### src/rtl/pipeline_hazard_ctrl.sv
// Hazard sequencing controller for the 5-stage RV32I pipeline.
// Drives the PC, IF/ID, ID/EX and EX/MEM enables and flushes. It handles
// load-use stalls, EX-stage redirects and multi-cycle EX operations. A
// multi-cycle operation is held in a busy-wait FSM that has a watchdog.
// Two saturating counters track stall cycles and flush cycles.
module pipeline_hazard_ctrl #(
  parameter int MC_MAX_CYCLES = 64,
  parameter int CNT_W         = 32
) (
  input  logic             clk,
  input  logic             rst,
  input  logic [4:0]       id_rs1,
  input  logic [4:0]       id_rs2,
  input  logic             id_uses_rs1,
  input  logic             id_uses_rs2,
  input  logic [4:0]       ex_rd,
  input  logic             ex_mem_read,
  input  logic             ex_redirect,
  input  logic [31:0]      ex_target,
  input  logic             ex_mc_start,
  input  logic             mc_done,
  input  logic             cnt_clr,
  output logic             pc_we,
  output logic             pc_sel,
  output logic [31:0]      pc_target,
  output logic             if_id_we,
  output logic             if_id_flush,
  output logic             id_ex_we,
  output logic             id_ex_flush,
  output logic             ex_mem_flush,
  output logic             mc_timeout,
  output logic             busy,
  output logic [CNT_W-1:0] stall_count,
  output logic [CNT_W-1:0] flush_count
);

  localparam int WCNT_W = (MC_MAX_CYCLES > 1) ? $clog2(MC_MAX_CYCLES) : 1;
  localparam logic [WCNT_W-1:0] WD_LAST = WCNT_W'(MC_MAX_CYCLES - 1);

  typedef enum logic {RUN, MC_WAIT} state_t;

  typedef struct packed {
    logic pc_we;
    logic pc_sel;
    logic if_id_we;
    logic if_id_flush;
    logic id_ex_we;
    logic id_ex_flush;
    logic ex_mem_flush;
  } ctrl_t;

  localparam ctrl_t CTRL_DEF = '{pc_we: 1'b1, pc_sel: 1'b0, if_id_we: 1'b1,
                                 if_id_flush: 1'b0, id_ex_we: 1'b1,
                                 id_ex_flush: 1'b0, ex_mem_flush: 1'b0};

  state_t            state, state_nx;
  logic [WCNT_W-1:0] wcnt, wcnt_nx;
  ctrl_t             ctrl;
  logic              timeout;
  logic              rs1_hit, rs2_hit, load_use;

  // Load-use detection. x0 is never a real producer, so it cannot stall.
  assign rs1_hit  = id_uses_rs1 && (id_rs1 == ex_rd);
  assign rs2_hit  = id_uses_rs2 && (id_rs2 == ex_rd);
  assign load_use = ex_mem_read && (ex_rd != 5'd0) && (rs1_hit || rs2_hit);

  // FSM state and the watchdog wait counter.
  always_ff @(posedge clk or negedge rst) begin
    if (!rst) begin
      state <= RUN;
      wcnt  <= '0;
    end else begin
      state <= state_nx;
      wcnt  <= wcnt_nx;
    end
  end

  // Next state and the control outputs for this cycle. Everything stays at
  // its default while reset is asserted.
  always_comb begin
    state_nx = state;
    wcnt_nx  = wcnt;
    ctrl     = CTRL_DEF;
    timeout  = 1'b0;
    if (rst) begin
      unique case (state)
        RUN: begin
          if (ex_redirect) begin
            // The instructions in IF and ID are on the wrong path, so any
            // hazard they raise does not matter.
            ctrl.pc_sel      = 1'b1;
            ctrl.if_id_flush = 1'b1;
            ctrl.id_ex_flush = 1'b1;
          end else if (ex_mc_start && !mc_done) begin
            ctrl.pc_we        = 1'b0;
            ctrl.if_id_we     = 1'b0;
            ctrl.id_ex_we     = 1'b0;
            ctrl.ex_mem_flush = 1'b1;
            state_nx          = MC_WAIT;
            wcnt_nx           = '0;
          end else if (ex_mc_start) begin
            // The result is ready in one cycle, so it flows through unstalled.
          end else if (load_use) begin
            ctrl.pc_we       = 1'b0;
            ctrl.if_id_we    = 1'b0;
            ctrl.id_ex_flush = 1'b1;
          end
        end
        MC_WAIT: begin
          if (mc_done) begin
            state_nx = RUN;
          end else if (wcnt == WD_LAST) begin
            // Watchdog abort. The stall is released, but EX/MEM stays a
            // bubble so the unfinished result is dropped.
            timeout           = 1'b1;
            ctrl.ex_mem_flush = 1'b1;
            state_nx          = RUN;
          end else begin
            ctrl.pc_we        = 1'b0;
            ctrl.if_id_we     = 1'b0;
            ctrl.id_ex_we     = 1'b0;
            ctrl.ex_mem_flush = 1'b1;
            wcnt_nx           = wcnt + 1'b1;
          end
        end
        default: state_nx = RUN;
      endcase
    end
  end

  assign pc_we        = ctrl.pc_we;
  assign pc_sel       = ctrl.pc_sel;
  assign if_id_we     = ctrl.if_id_we;
  assign if_id_flush  = ctrl.if_id_flush;
  assign id_ex_we     = ctrl.id_ex_we;
  assign id_ex_flush  = ctrl.id_ex_flush;
  assign ex_mem_flush = ctrl.ex_mem_flush;
  assign pc_target    = ex_target;
  assign mc_timeout   = timeout;
  // busy drops on the cycle the unit reports done, since that cycle does not stall.
  assign busy         = rst && (state == MC_WAIT) && !mc_done;

  // Saturating performance counters. A clear wins over an increment.
  always_ff @(posedge clk or negedge rst) begin
    if (!rst) begin
      stall_count <= '0;
      flush_count <= '0;
    end else if (cnt_clr) begin
      stall_count <= '0;
      flush_count <= '0;
    end else begin
      if (!ctrl.pc_we && (stall_count != '1)) stall_count <= stall_count + 1'b1;
      if (ctrl.if_id_flush && (flush_count != '1)) flush_count <= flush_count + 1'b1;
    end
  end

endmodule

### config.mk
export PLATFORM = ihp-sg13g2
export DESIGN_NAME = pipeline_hazard_ctrl
export DESIGN_NICKNAME = d
export VERILOG_FILES = /design/src/rtl/pipeline_hazard_ctrl.sv
export SDC_FILE = /design/constraint.sdc
export NUM_CORES = 1
export LEC_CHECK = 0
export BUFFER_PORTS_ARGS = -buffer_cell sg13g2_buf_2
export CORE_MARGIN = 25
export CORE_UTILIZATION = 45
export DETAILED_ROUTE_END_ITERATION = 8
export PLACE_DENSITY = 0.7
export SYNTH_ARGS = -nofsm -noshare
export SYNTH_HDL_FRONTEND = slang
export SYNTH_SLANG_ARGS = --single-unit
### constraint.sdc
create_clock -name clk -period 2.06 [get_ports clk]
set_clock_uncertainty 0.05 [all_clocks]
set_input_delay 0.309 -clock clk [delete_from_list [all_inputs] [get_ports clk]]
set_output_delay 0.309 -clock clk [all_outputs]
set_load 0.005 [all_outputs]
Word level (Yosys, flattened, before mapping)
Cells that the tools add are included.
{ "classes": {"n_bitwise": 1, "muxes": 37, "n_eq_ne": 9, "n_reduce_logical": 16, "add_sub_neg": 3} }
{ "op_table": {"columns": ["op", "count"], "rows": [
  ["$mux 32", 4],
  ["$add 32x1->32 const B", 2],
  ["$ne 32x32->1 const B", 2],
  ["$mux 6", 4],
  ["$mux 1", 23],
  ["$pmux 6 s2", 1],
  ["$eq 5x5->1", 2],
  ["$logic_and 1x1->1", 9],
  ["$ne 2x2->1 const B", 4],
  ["$pmux 1 s2", 4],
  ["$mux 7", 1],
  ["$add 6x1->6 const B", 1],
  ["$eq 6x6->1 const B", 1],
  ["$reduce_and 5->1", 1],
  ["$reduce_bool 5->1", 1],
  ["$reduce_bool 2->1", 2],
  ["$logic_not 1->1", 2],
  ["$logic_or 1x1->1", 1],
  ["$not 1->1", 1]
]} }
{ "word_totals": {"regBits": 71, "word_cells": 70, "out_inout_bits": 105} }

Depth between registers and ports, before layout
Gate-level depths: netlist of the first run.
{ "logic_depth": {"ltp_word": 14, "depth_mapped": 10} }

Worst setup path after synthesis of the first run
No wires, ideal clock.
{ "synth_timing": {"path_type": "input to register", "startpoint": "input port ex_rd[0]", "endpoint": "register stall_count[11]", "n_path_buf": 2, "setup_ps": 122, "required_ps": 1888, "path_slack_ps": 478, "arrival_time_ps": 1410, "path_stages": 8, "path_cell_list": "xor2_1 -> nor4_2 -> a221oi_1 -> or4_1 -> buf_2 -> buf_2 -> nor3_1 -> mux2_1"} }
{ "synth_via": {"elab_chain_cells": 13} }
{ "synth_lines": {"columns": ["item", "line_no", "source"], "rows": [
  ["start, declared", "16", "input logic [4:0] ex_rd,"],
  ["$eq 5x5->1 (on tied branches)", "63, 64", null],
  ["$logic_and 1x1->1 (on tied branches)", "63, 64", null],
  ["$logic_or 1x1->1", "65", "assign load_use = ex_mem_read && (ex_rd != 5'd0) && (rs1_hit || rs2_hit);"],
  ["$logic_and 1x1->1 *", "65", null],
  ["$mux 1 *", "103", "end else if (load_use) begin"],
  ["$mux 1 *", "101", "end else if (ex_mc_start) begin"],
  ["$mux 1 *", "94", "end else if (ex_mc_start && !mc_done) begin"],
  ["$mux 1 *", "88", "if (ex_redirect) begin"],
  ["$pmux 1 s2 *", "86", "unique case (state)"],
  ["$mux 7 *", "85", "if (rst) begin"],
  ["$logic_not 1->1 *", "152", "if (!ctrl.pc_we && (stall_count != '1)) stall_count <= stall_count + 1'b1;"],
  ["$logic_and 1x1->1 *", "152", null],
  ["$reduce_bool 2->1 (no source line) *", null, null],
  ["end signal, assigned", "152", null],
  ["end, declared", "33", "output logic [CNT_W-1:0] stall_count,"]
]} }
Every way passes the cells marked *; elsewhere a longest branch is shown, timed or not.
A chain may end at the register's enable or synchronous reset.

Worst setup path in the final report of the first run
{ "layout_timing": {"startpoint": "register state", "endpoint": "output port if_id_we"} }
{ "layout_via": {"elab_chain_cells": 3} }
{ "layout_lines": {"columns": ["item", "line_no", "source"], "rows": [
  ["start, declared", "56", "state_t state, state_nx;"],
  ["start signal, assigned", "73", "state <= state_nx;"],
  ["$not 1->1", "86", null],
  ["$pmux 1 s2 *", "86", null],
  ["$mux 7 *", "85", null],
  ["end, declared", "26", "output logic if_id_we,"]
]} }
Marked as above.

==> results of run 1 <==
[per-layer routing]
| metal | GRT usage | routed length (µm) |
|---|---|---|
| Metal2 | 0.159 | 8160 |
| Metal3 | 0.113 | 7710 |
| Metal4 | 0.00309 | 487 |
| Metal5 | 0 | 0 |
[critical path: cells and delay by family, from the launching register on]
family / cells / cell delay, ns
buffers and inverters: 3 / 0.40
AO/OA/AOI/OAI: 2 / 0.35
flip-flops: 1 / 0.23
AND/OR/NAND/NOR: 1 / 0.19
[sequential cells by signal (all words and copies together), names as in the netlist]
register / cells
flush_count: 32
stall_count: 32
state: 1
wcnt: 6
[worst paths after layout]
path                                  from              end  slack, ns
max in group asynchronous              rst  flush_count[13]       1.08
min                                    rst          wcnt[4]       0.17
min in group clk                   cnt_clr   stall_count[8]       0.20
max reg2reg                stall_count[12]  stall_count[25]       0.30
min reg2reg                        wcnt[5]          wcnt[5]       0.25
max                                  state         if_id_we       0.19
[power breakdown]
part	switching, µW	internal (µW)
clock network	381	597
registers	21.0	1900
logic	83.2	56.5
total	485	2550
[metrics by stage]
stage	instance area [µm²]	power, µW	setup slack (ns)
2_1_floorplan	7730	2020	0.478
3_3_place_gp	8420	2070	0.219
3_5_place_dp	8420	2080	0.181
4_1_cts	8860	3060	0.00558
5_1_grt	8880	3140	-0.0198
6_report	8880	3040	0.189
[logic make-up (layout without fill, tap and decap cells)]
| family | count (synthesis) | count (layout) |
|---|---|---|
| muxes | 17 | 17 |
| DFF | 71 | 71 |
| AOI/OAI and AO/OA | 54 | 54 |
| xor gates and xnor gates | 37 | 37 |
| and+or+nand+nor | 238 | 238 |
| buffers and inverters | 85 | 184 |
[repair_timing]
| action | in CTS | in global routing |
|---|---|---|
| setup endpoints to repair | 0 | 2 |
| gates resized for setup | 0 | 1 |
| setup buffers | 0 | 2 |
| hold endpoints to repair | 0 | 0 |
[cells in the final DEF, fill, tap and decap left out]
master	synthesis	layout
or4_1	5	5
nand4_1	32	32
buf_1	60	40
xor2_1	28	28
nand2_1	22	22
buf_4	0	1
and3_1	4	4
nand3_1	26	26
nor3_1	17	16
buf_8	0	16
a22oi_1	2	2
buf_2	4	97
and4_1	11	11
a221oi_1	4	4
nor4_2	6	6
and2_1	14	14
nand2b_1	8	8
or3_1	10	10
nor3_2	0	1
a21oi_1	25	25
inv_1	21	30
mux2_1	17	17
nor4_1	7	7
o21ai_1	23	23
or2_1	6	6
dfrbpq_1	71	71
nor2b_1	17	17
xnor2_1	9	9
nor2_1	53	53
[layout make-up]
| type | count | area, µm² | area share |
|---|---|---|---|
| clock buffers | 17 | 392 | 0.0441 |
| inverters | 21 | 114 | 0.0129 |
| repair buffers | 137 | 1170 | 0.132 |
| flip-flops and latches | 71 | 3480 | 0.392 |
| multi-input cells | 346 | 3680 | 0.414 |
| clock inverters | 9 | 49.0 | 0.00552 |
==> metrics.md, run 1 <==
| Metric | Value |
|---|---|
| Status | finished with violations |
| Violated checks | max-fanout violations |
| First-pass GRT wire length | 25,800 µm |
| Post-layout nets | 650 |
| Relative max-transition margin | 0.861 |
| Die height | 181 µm |
| Max-cap violations | 0 |
| Endpoints failing setup | 0 |
| Reg2reg path depth | 7 |
| Final slew viol count | 0 |
| Vias per cell | 6.21 |
| Hold slack | 0.171 ns |
| Vias in the first global route | 3,905 |
| Min Tclk post-route | 1.87 ns |
| Via Count | 3,730 |
| Clock root cell | buf_4 |
| Core area | 0.0168 mm² |
| Mean Syn Cell Area | 15.4 µm² |
| Largest net degree at the start of global routing | 17 |
| CTS tree | built |
| CTS H-Tree Depth | 4 |
| DRC viols | 0 |
| Cell count after placement | between 500 and 600 |
| DR WL/cell | ~27 µm |
| PwrDens | between 300 and 400 mW/mm² |
| Post-synthesis xor/xnor area fraction | 0.0695 |
| Clock-pin slew on the worst setup and hold paths | 0.03 ns |
| Cts bufs inserted | 17 |
| Yosys top cell area share | 0.450 |
| Global route overflow | 0 |
| Die area | approximately 0.033 mm² |
| # rows | 34 |
| Hold crit path type | primary input to async pin |
| Global Route Usage Sum | 0.0674 |
| Antenna-violating nets left | 0 |
| Final hold viol count | 0 |
| Area contributors post-synth | dfrbpq_1, buf_1, xor2_1, nor2_1, nand4_1 |
| Worst-margin pin slew | 0.348 ns |
| Area added between synthesis and finish | 14.8% |
| Port buffer count | 96 |
| Compound-gate portion of the synthesized area | 0.0666 |
| Peak VDD IR | between 3000 and 4000 µV |
| Initial drt markers | 151 |
| Later-pin clock latency in the skew report | 0.33 ns |
| Sum Neg Setup Slack | 0 ns |
| Routability cong. | 0.572 |
| LEAKAGE | 0.531 µW |
| CTS max path bufs | 2 |
| Fin util | 0.529 |
| Mapped cell area | about 0.0077 mm² |
| Tap cells | 0 |
| Die W | ~180 µm |
| Post-Syn Nets | 558 |
| Max frequency | 534 MHz |
| Critical path class | register to output pin |
| Cells after synthesis | 502 |
| Layout cell share with drive strength beyond 1 | 0.201 |
| Max-fanout violation count | 1 |
| Post-synthesis register bit count | 71 |
| Largest family of logic cells by synthesized area | simple AND/OR/NAND/NOR gates |
| Worst setup EP type | output pin |
| Critical Path Fanout Max | 8 |
| CP Cell Sequence | inv_1 > a21oi_1 > a21oi_1 > nor3_2 > inv_1 > buf_2 |
| Most used DFF post-synth | dfrbpq_1 |
| Simple-gate portion of the synthesized area | 0.298 |
| Commonest cells in the netlist | dfrbpq_1, buf_1, nor2_1 |
| Startpoint Class | register |
| Fillers | 973 |
| Synthesis Warnings | 1 |
| Mux share of post-synthesis cell area | 0.0399 |
| CP required | 1.70 ns |
| Slowest stage delay, CP | 0.23 ns |
| Pre-antenna DRT Iters | 4 |
| Most numerous cell in the Yosys netlist | dfrbpq_1 |
| Final Non-Filler Cells | 601 |
| Antenna cells | 0 |
| Initial Util | 0.461 |
| Post-Route WL | 16,300 µm |
| CTS Sinks | 71 |
| Io pins | 161 |
| Antenna violations before repair | 0 |
| Hold buffer count at cts | 0 |
| Post-DP HPWL | 13,200 µm |
| CP max-delay cell | dfrbpq_1 |
| Netlist cell types | 26 |
| Arrival time worst endpoint | 1.51 ns |
| Post-synth top area cell | dfrbpq_1 |
| Seq/Total Area, Yosys | 0.450 |
| Period utilization | 0.908 |
Power figures use the tool's default switching activity.
==> inputs of run 2 (changes only) <==
- CAP_MARGIN: not set -> 20
- CORE_ASPECT_RATIO: not set -> 0.7
==> run 2 against run 1 <==
The run still ends with max-fanout violations unresolved; global-route usage grew 0.42 points; utilization rose by 2.8 points; routed wire length rose by 6.4%; cell area is 3.7% higher; critical endpoint unchanged; register-to-register slack got worse by 0.07 ns; highest routed layer unchanged; total power grew 23%; clock-buffer cell count unchanged; worst hold slack improved by 0.0078 ns.
==> metrics.md, run 2 (synthesis gave the netlist of run 1 again) <==
| Metric | Value |
|---|---|
| Status | finished with violations |
| Violated checks | max-fanout violations |
| Antenna cells | 0 (unchanged) |
| Critical path's most frequent cell | a221oi_1 |
| DRC viols | 0 (unchanged) |
| Routability cong. | 0.562 (-1.7%) |
| Critical Path Fanout Max | 6 (-2) |
| LEAKAGE | 0.509 µW (-4.2%) |
| Startpoint Class | register |
| Clock root cell | buf_8 |
| Max frequency | 524 MHz (-2.0%) |
| Pre-antenna DRT Iters | 4 (unchanged) |
| CTS H-Tree Depth | 4 (unchanged) |
| WHS Path Cells | 2 |
| Initial Util | 0.468 (+0.00750) |
| Max-fanout violation count | 1 (unchanged) |
| Vias in the first global route | 3,981 (+1.9%) |
| Largest net degree at the start of global routing | 17 (unchanged) |
| Final hold viol count | 0 (unchanged) |
| CTS max path bufs | 2 (unchanged) |
| FF-to-FF setup slack | 0.23 ns (-0.07 ns) |
| RR Startpoint | flush_count[7] |
| CTS tree | built |
| Io pins | 161 (unchanged) |
| Port buffer count | 96 (unchanged) |
| Critical path class | register to output pin |
| Biggest regs | flush_count (32), stall_count (32), wcnt (6) |
| Clock-pin slew on the worst setup and hold paths | 0.03 ns (about the same) |
| # rows | 28 (-18%) |
| Core area | 0.0165 mm² (-1.6%) |
| Max-cap violations | 0 (unchanged) |
| Die height | 160 µm (-12%) |
| Arrival time worst endpoint | 1.55 ns (+0.04 ns) |
| Commonest non-fill, non-tap cells in the layout | buf_2, dfrbpq_1, nor2_1, buf_1, nand4_1 |
| PwrDens | 406 mW/mm² (+18%) |
| Worst setup EP type | output pin |
| Antenna violations before repair | 0 (unchanged) |
| Area added between synthesis and finish | 19.1% |
| CP required | 1.70 ns (about the same) |
| Die W | 207 µm (+14%) |
| Hold crit path type | primary input to register |
| CTS Sinks | 71 (unchanged) |
| Reg-to-reg endpoint | flush_count[25] |
| Min-Delay Endpoint | state |
| Post-Route WL | 17,400 µm (+6.4%) |
| Global route overflow | 0 (unchanged) |
| Sum Neg Setup Slack | 0 ns (unchanged) |
| Slowest stage delay, CP | 0.32 ns (+0.09 ns) |
| Initial drt markers | 271 (+79%) |
| Min Tclk post-route | 1.91 ns (+0.0387 ns) |
| Post-layout nets | 646 (-0.62%) |
| CP Cell Sequence | and4_1 > a221oi_1 > a221oi_1 > nor3_2 > inv_1 > buf_2 |
| Vias per cell | 6.42 (+3.5%) |
| Postcts setup bufs | 0 (unchanged) |
| DR WL/cell | 29.2 µm (+7.2%) |
| Hold Crit Start | rst |
| Tap cells | 0 (unchanged) |
| Relative max-transition margin | 0.827 (-0.0338) |
| Die area | 0.0330 mm² (+0.63%) |
| Post-DP HPWL | 13,700 µm (+4.2%) |
| Period utilization | 0.927 (+0.0188) |
| Global Route Usage Sum | 0.0716 (+0.00424) |
| RSZ-0062 raised after global routing | no |
| Antenna-violating nets left | 0 (unchanged) |
| Via Count | 3,834 (+2.8%) |
| Most common cell after layout, fill and taps aside | buf_2 |
| Cts bufs inserted | 17 (unchanged) |
| Layout cell share with drive strength beyond 1 | 0.201 (-0.000326) |
| First-pass GRT wire length | 27,500 µm (+6.4%) |
| CP max-delay cell | a221oi_1 |
| Endpoints failing setup | 0 (unchanged) |
| Worst-margin pin slew | 0.433 ns (+0.0848 ns) |
| Pwr Total | 3730 µW (+23%) |
| Final slew viol count | 0 (unchanged) |
| Reg2reg path depth | 6 (-1) |
| Later-pin clock latency in the skew report | 0.29 ns (-0.04 ns) |
| Peak VDD IR | 4110 µV (+13%) |
[run 2: power breakdown]
group          total (µW)  internal, µW  switching (µW)
clock                1670          1170             497
sequential           1930          1900            23.6
combinational         137          54.4            82.8
[run 2: worst max path at each step]
| stage | startpoint | endpoint | slack, ns | depth (start not counted) |
|---|---|---|---|---|
| after global routing | wcnt[0] | if_id_we | 0.04 | 6 |
| after detailed placement | ex_rd[0] | stall_count[7] | 0.14 | 9 |
| final | wcnt[0] | if_id_we | 0.15 | 6 |
| after floorplan | ex_rd[0] | stall_count[11] | 0.48 | 8 |
| after global placement | ex_rd[0] | stall_count[7] | 0.26 | 9 |
| after CTS | wcnt[0] | if_id_we | 0.12 | 6 |
[run 2: per-layer routing]
layer   GRT usage  wire length, µm
Metal5          0                0
Metal4   0.000792              367
Metal3      0.119             8130
Metal2      0.172             8910
[run 2: critical path: cells and delay by family, from the launching register on]
family	cells	cell delay [ns]
AOI/OAI and AO/OA	2	0.43
buffers and inverters	2	0.22
DFF	1	0.24
and+or+nand+nor	2	0.37
[run 2: final cells by class]
type,count,area (µm²)
clock buffer,17,749
clock inverter,9,49.0
fill,907,7300
inverter,21,114
multi-input combinational,346,3680
sequential,71,3480
timing repair buffer,133,1140
[run 2: what timing repair did]
| item | 4_1_cts | 5_1_grt |
|---|---|---|
| gates resized for setup | 0 | 1 |
| hold buffers | 0 | 0 |
| setup endpoints to repair | 0 | 2 |
[run 2: stage by stage]
step,utilization,worst slack (ns),instance area [µm²],hold WS [ns],std cells
after global routing,0.558,0.0421,9210,0.184,597
after detailed placement,0.509,0.142,8400,0.242,571
after global placement,0.509,0.256,8400,0.244,571
after CTS,0.557,0.116,9200,0.170,597
final,0.558,0.150,9210,0.179,597
after floorplan,-,0.478,7730,0.219,502
==> inputs of run 3 (changes only) <==
- CELL_PAD_IN_SITES_DETAIL_PLACEMENT: not set -> 0
- CELL_PAD_IN_SITES_GLOBAL_PLACEMENT: not set -> 1
- CORE_UTILIZATION: 45 -> 40
- PLACE_DENSITY: 0.7 -> 0.81
==> run 3 against run 2 <==
Critical path depth did not move; highest routed layer is now Metal5; the run still ends with max-fanout violations unresolved; via count fell by 1.7%; cell area barely moved; routed wire length fell by 1.5%; largest cell class unchanged; die area rose by 9.0%; non-clock buffer count rose by 2; final cell count rose by 0.34%.
==> metrics.md, run 3 (synthesis gave the netlist of run 1 again) <==
| Metric | Value |
|---|---|
| Final hold viol count | 0 (unchanged) |
| Relative max-transition margin | 0.855 (+0.0275) |
| Reg power frac | 0.517 (about the same) |
| Violated checks | max-fanout violations |
| Postcts setup bufs | 0 (unchanged) |
| Critical Path Fanout Max | 8 (+2) |
| CTS H-Tree Depth | 4 (unchanged) |
| Later-pin clock latency in the skew report | 0.29 ns (about the same) |
| DR WL/cell | 28.6 µm (-1.8%) |
| Die height | 166 µm (+4.2%) |
| Via Count | 3,767 (-1.7%) |
| Critical path class | register to output pin |
| Endpoints failing setup | 0 (unchanged) |
| Max-cap violations | 0 (unchanged) |
| CTS tree | built |
| First-pass GRT wire length | 27,100 µm (-1.3%) |
| Fillers | 1,100 (+21%) |
| Global route overflow | 0 (unchanged) |
| RSZ-0062 raised after global routing | no |
| Core area | 0.0188 mm² (+14%) |
| Io pins | 161 (unchanged) |
| CP max-delay cell | a21oi_1 |
| Post-layout nets | 648 (+0.31%) |
| Startpoint Class | register |
| Pre-antenna DRT Iters | 4 (unchanged) |
| Commonest non-fill, non-tap cells in the layout | buf_2, dfrbpq_1, nor2_1, buf_1, nand4_1 |
| Slowest stage delay, CP | 0.31 ns (about the same) |
| Clock root cell | buf_8 |
| Final slew viol count | 0 (unchanged) |
| PwrDens | 404 mW/mm² (-0.36%) |
| Routability cong. | 0.557 (-0.82%) |
| Clock-pin slew on the worst setup and hold paths | 0.03 ns (about the same) |
| Tap cells | 0 (unchanged) |
| Sw frac | 0.159 (-0.00260) |
| Worst setup EP type | output pin |
| Cell family with most CP delay | compound AO/OA/AOI/OAI gates |
| Global Route Usage Sum | 0.0647 (-0.00687) |
| Post-Route WL | 17,200 µm (-1.5%) |
| CTS max path bufs | 2 (unchanged) |
| Max-fanout violation count | 1 (unchanged) |
| Hold buffer count at cts | 0 (unchanged) |
| Antenna violations before repair | 0 (unchanged) |
| Die area | 0.0360 mm² (+9.0%) |
| Max frequency | 546 MHz (+4.3%) |
| Vias per cell | 6.29 (-2.1%) |
| Post-DP HPWL | 13,800 µm (+0.29%) |
| Min Tclk post-route | 1.83 ns (-0.0784 ns) |
| Status | finished with violations |
| Worst-margin pin slew | 0.364 ns (-0.0691 ns) |
| Most common cell after layout, fill and taps aside | buf_2 |
| Area added between synthesis and finish | 19.1% (about the same) |
| Initial Util | 0.412 (-0.0566) |
| CP Cell Sequence | inv_1 > a21oi_1 > a21oi_1 > nor3_1 > inv_1 > buf_2 |
| Power Internal | 3130 µW (about the same) |
| Fin util | 0.491 (-0.0670) |
| Biggest regs | flush_count (32), stall_count (32), wcnt (6) |
| Largest net degree at the start of global routing | 17 (unchanged) |
| DRC viols | 0 (unchanged) |
| Psw | 592 µW (-1.9%) |
| Antenna cells | 0 (unchanged) |
| LEAKAGE | 0.647 µW (+27%) |
| Antenna-violating nets left | 0 (unchanged) |
| # rows | 30 (+7.1%) |
| Peak VDD IR | 5150 µV (+25%) |
| CP required | 1.70 ns (about the same) |
| Cts bufs inserted | 17 (unchanged) |
| Period utilization | 0.889 (-0.0381) |
| Post-CTS resize count | 0 (unchanged) |
| Hold crit path type | primary input to register |
| Die W | 216 µm (+4.6%) |
| Sum Neg Setup Slack | 0 ns (unchanged) |
| Arrival time worst endpoint | 1.47 ns (-0.08 ns) |
| Layout cell share with drive strength beyond 1 | 0.199 (-0.00234) |
| Initial drt markers | 246 (-9.2%) |
| CTS Sinks | 71 (unchanged) |
| Bufs and invs on worst path | 3 (+1) |
| Clk pwr share | 0.446 (about the same) |
| Port buffer count | 96 (unchanged) |
| Comb pwr share | 0.037 (about the same) |
| Vias in the first global route | 3,907 (-1.9%) |
run 3: layer usage:
| metal | GRT usage | up-vias | wire (µm) |
|---|---|---|---|
| Metal1 | - | 1961 | - |
| Metal2 | 0.158 | 1732 | 8970 |
| Metal3 | 0.106 | 72 | 7890 |
| Metal4 | 0.000724 | 2 | 273 |
| Metal5 | 0 | - | 10 |
run 3: stage by stage:
stage / setup WS [ns] / hold WS, ns / power [µW] / instances / instance area [µm²]
6_report: 0.228 / 0.154 / 3720 / 599 / 9210
5_1_grt: 0.0599 / 0.136 / 3830 / 599 / 9210
4_1_cts: 0.0969 / 0.135 / 3750 / 598 / 9210
3_5_place_dp: 0.142 / 0.245 / 2080 / 572 / 8410
3_3_place_gp: 0.190 / 0.233 / 2070 / 572 / 8410
2_1_floorplan: 0.478 / 0.219 / 2020 / 502 / 7730
run 3: path summary, 6_finish.rpt:
check	from	cells past startpoint	slack (ns)	end
hold / removal	cnt_clr	2	0.15	stall_count[7]
max in group asynchronous	rst	5	0.83	flush_count[25]
min in group asynchronous	rst	1	0.19	wcnt[4]
setup reg to reg	flush_count[7]	6	0.23	flush_count[21]
hold reg to reg	wcnt[3]	1	0.25	wcnt[3]
setup / recovery	state	6	0.23	if_id_we
run 3: power by group through the flow:
stage                     Sequential [µW]  Clock (µW)  Combinational [µW]
after floorplan                      1940           0                85.8
after global placement               1940           0                 135
after detailed placement             1940           0                 139
after CTS                            1920        1690                 140
after global routing                 1930        1740                 157
final                                1920        1660                 139
run 3: final cells by class:
| class | instances | area (µm²) | share of cell area |
|---|---|---|---|
| clock inverters | 9 | 49.0 | 0.00532 |
| flip-flops and latches | 71 | 3480 | 0.378 |
| clock buffers | 17 | 749 | 0.0813 |
| multi-input cells | 346 | 3670 | 0.398 |
| inverters | 21 | 114 | 0.0124 |
| repair buffers | 135 | 1150 | 0.125 |
run 3: worst register-to-register path: cells and delay by family (launching register included):
family,cells,stage delay [ns]
and+or+nand+nor,5,1.26
DFF,1,0.25
xor gates and xnor gates,1,0.14
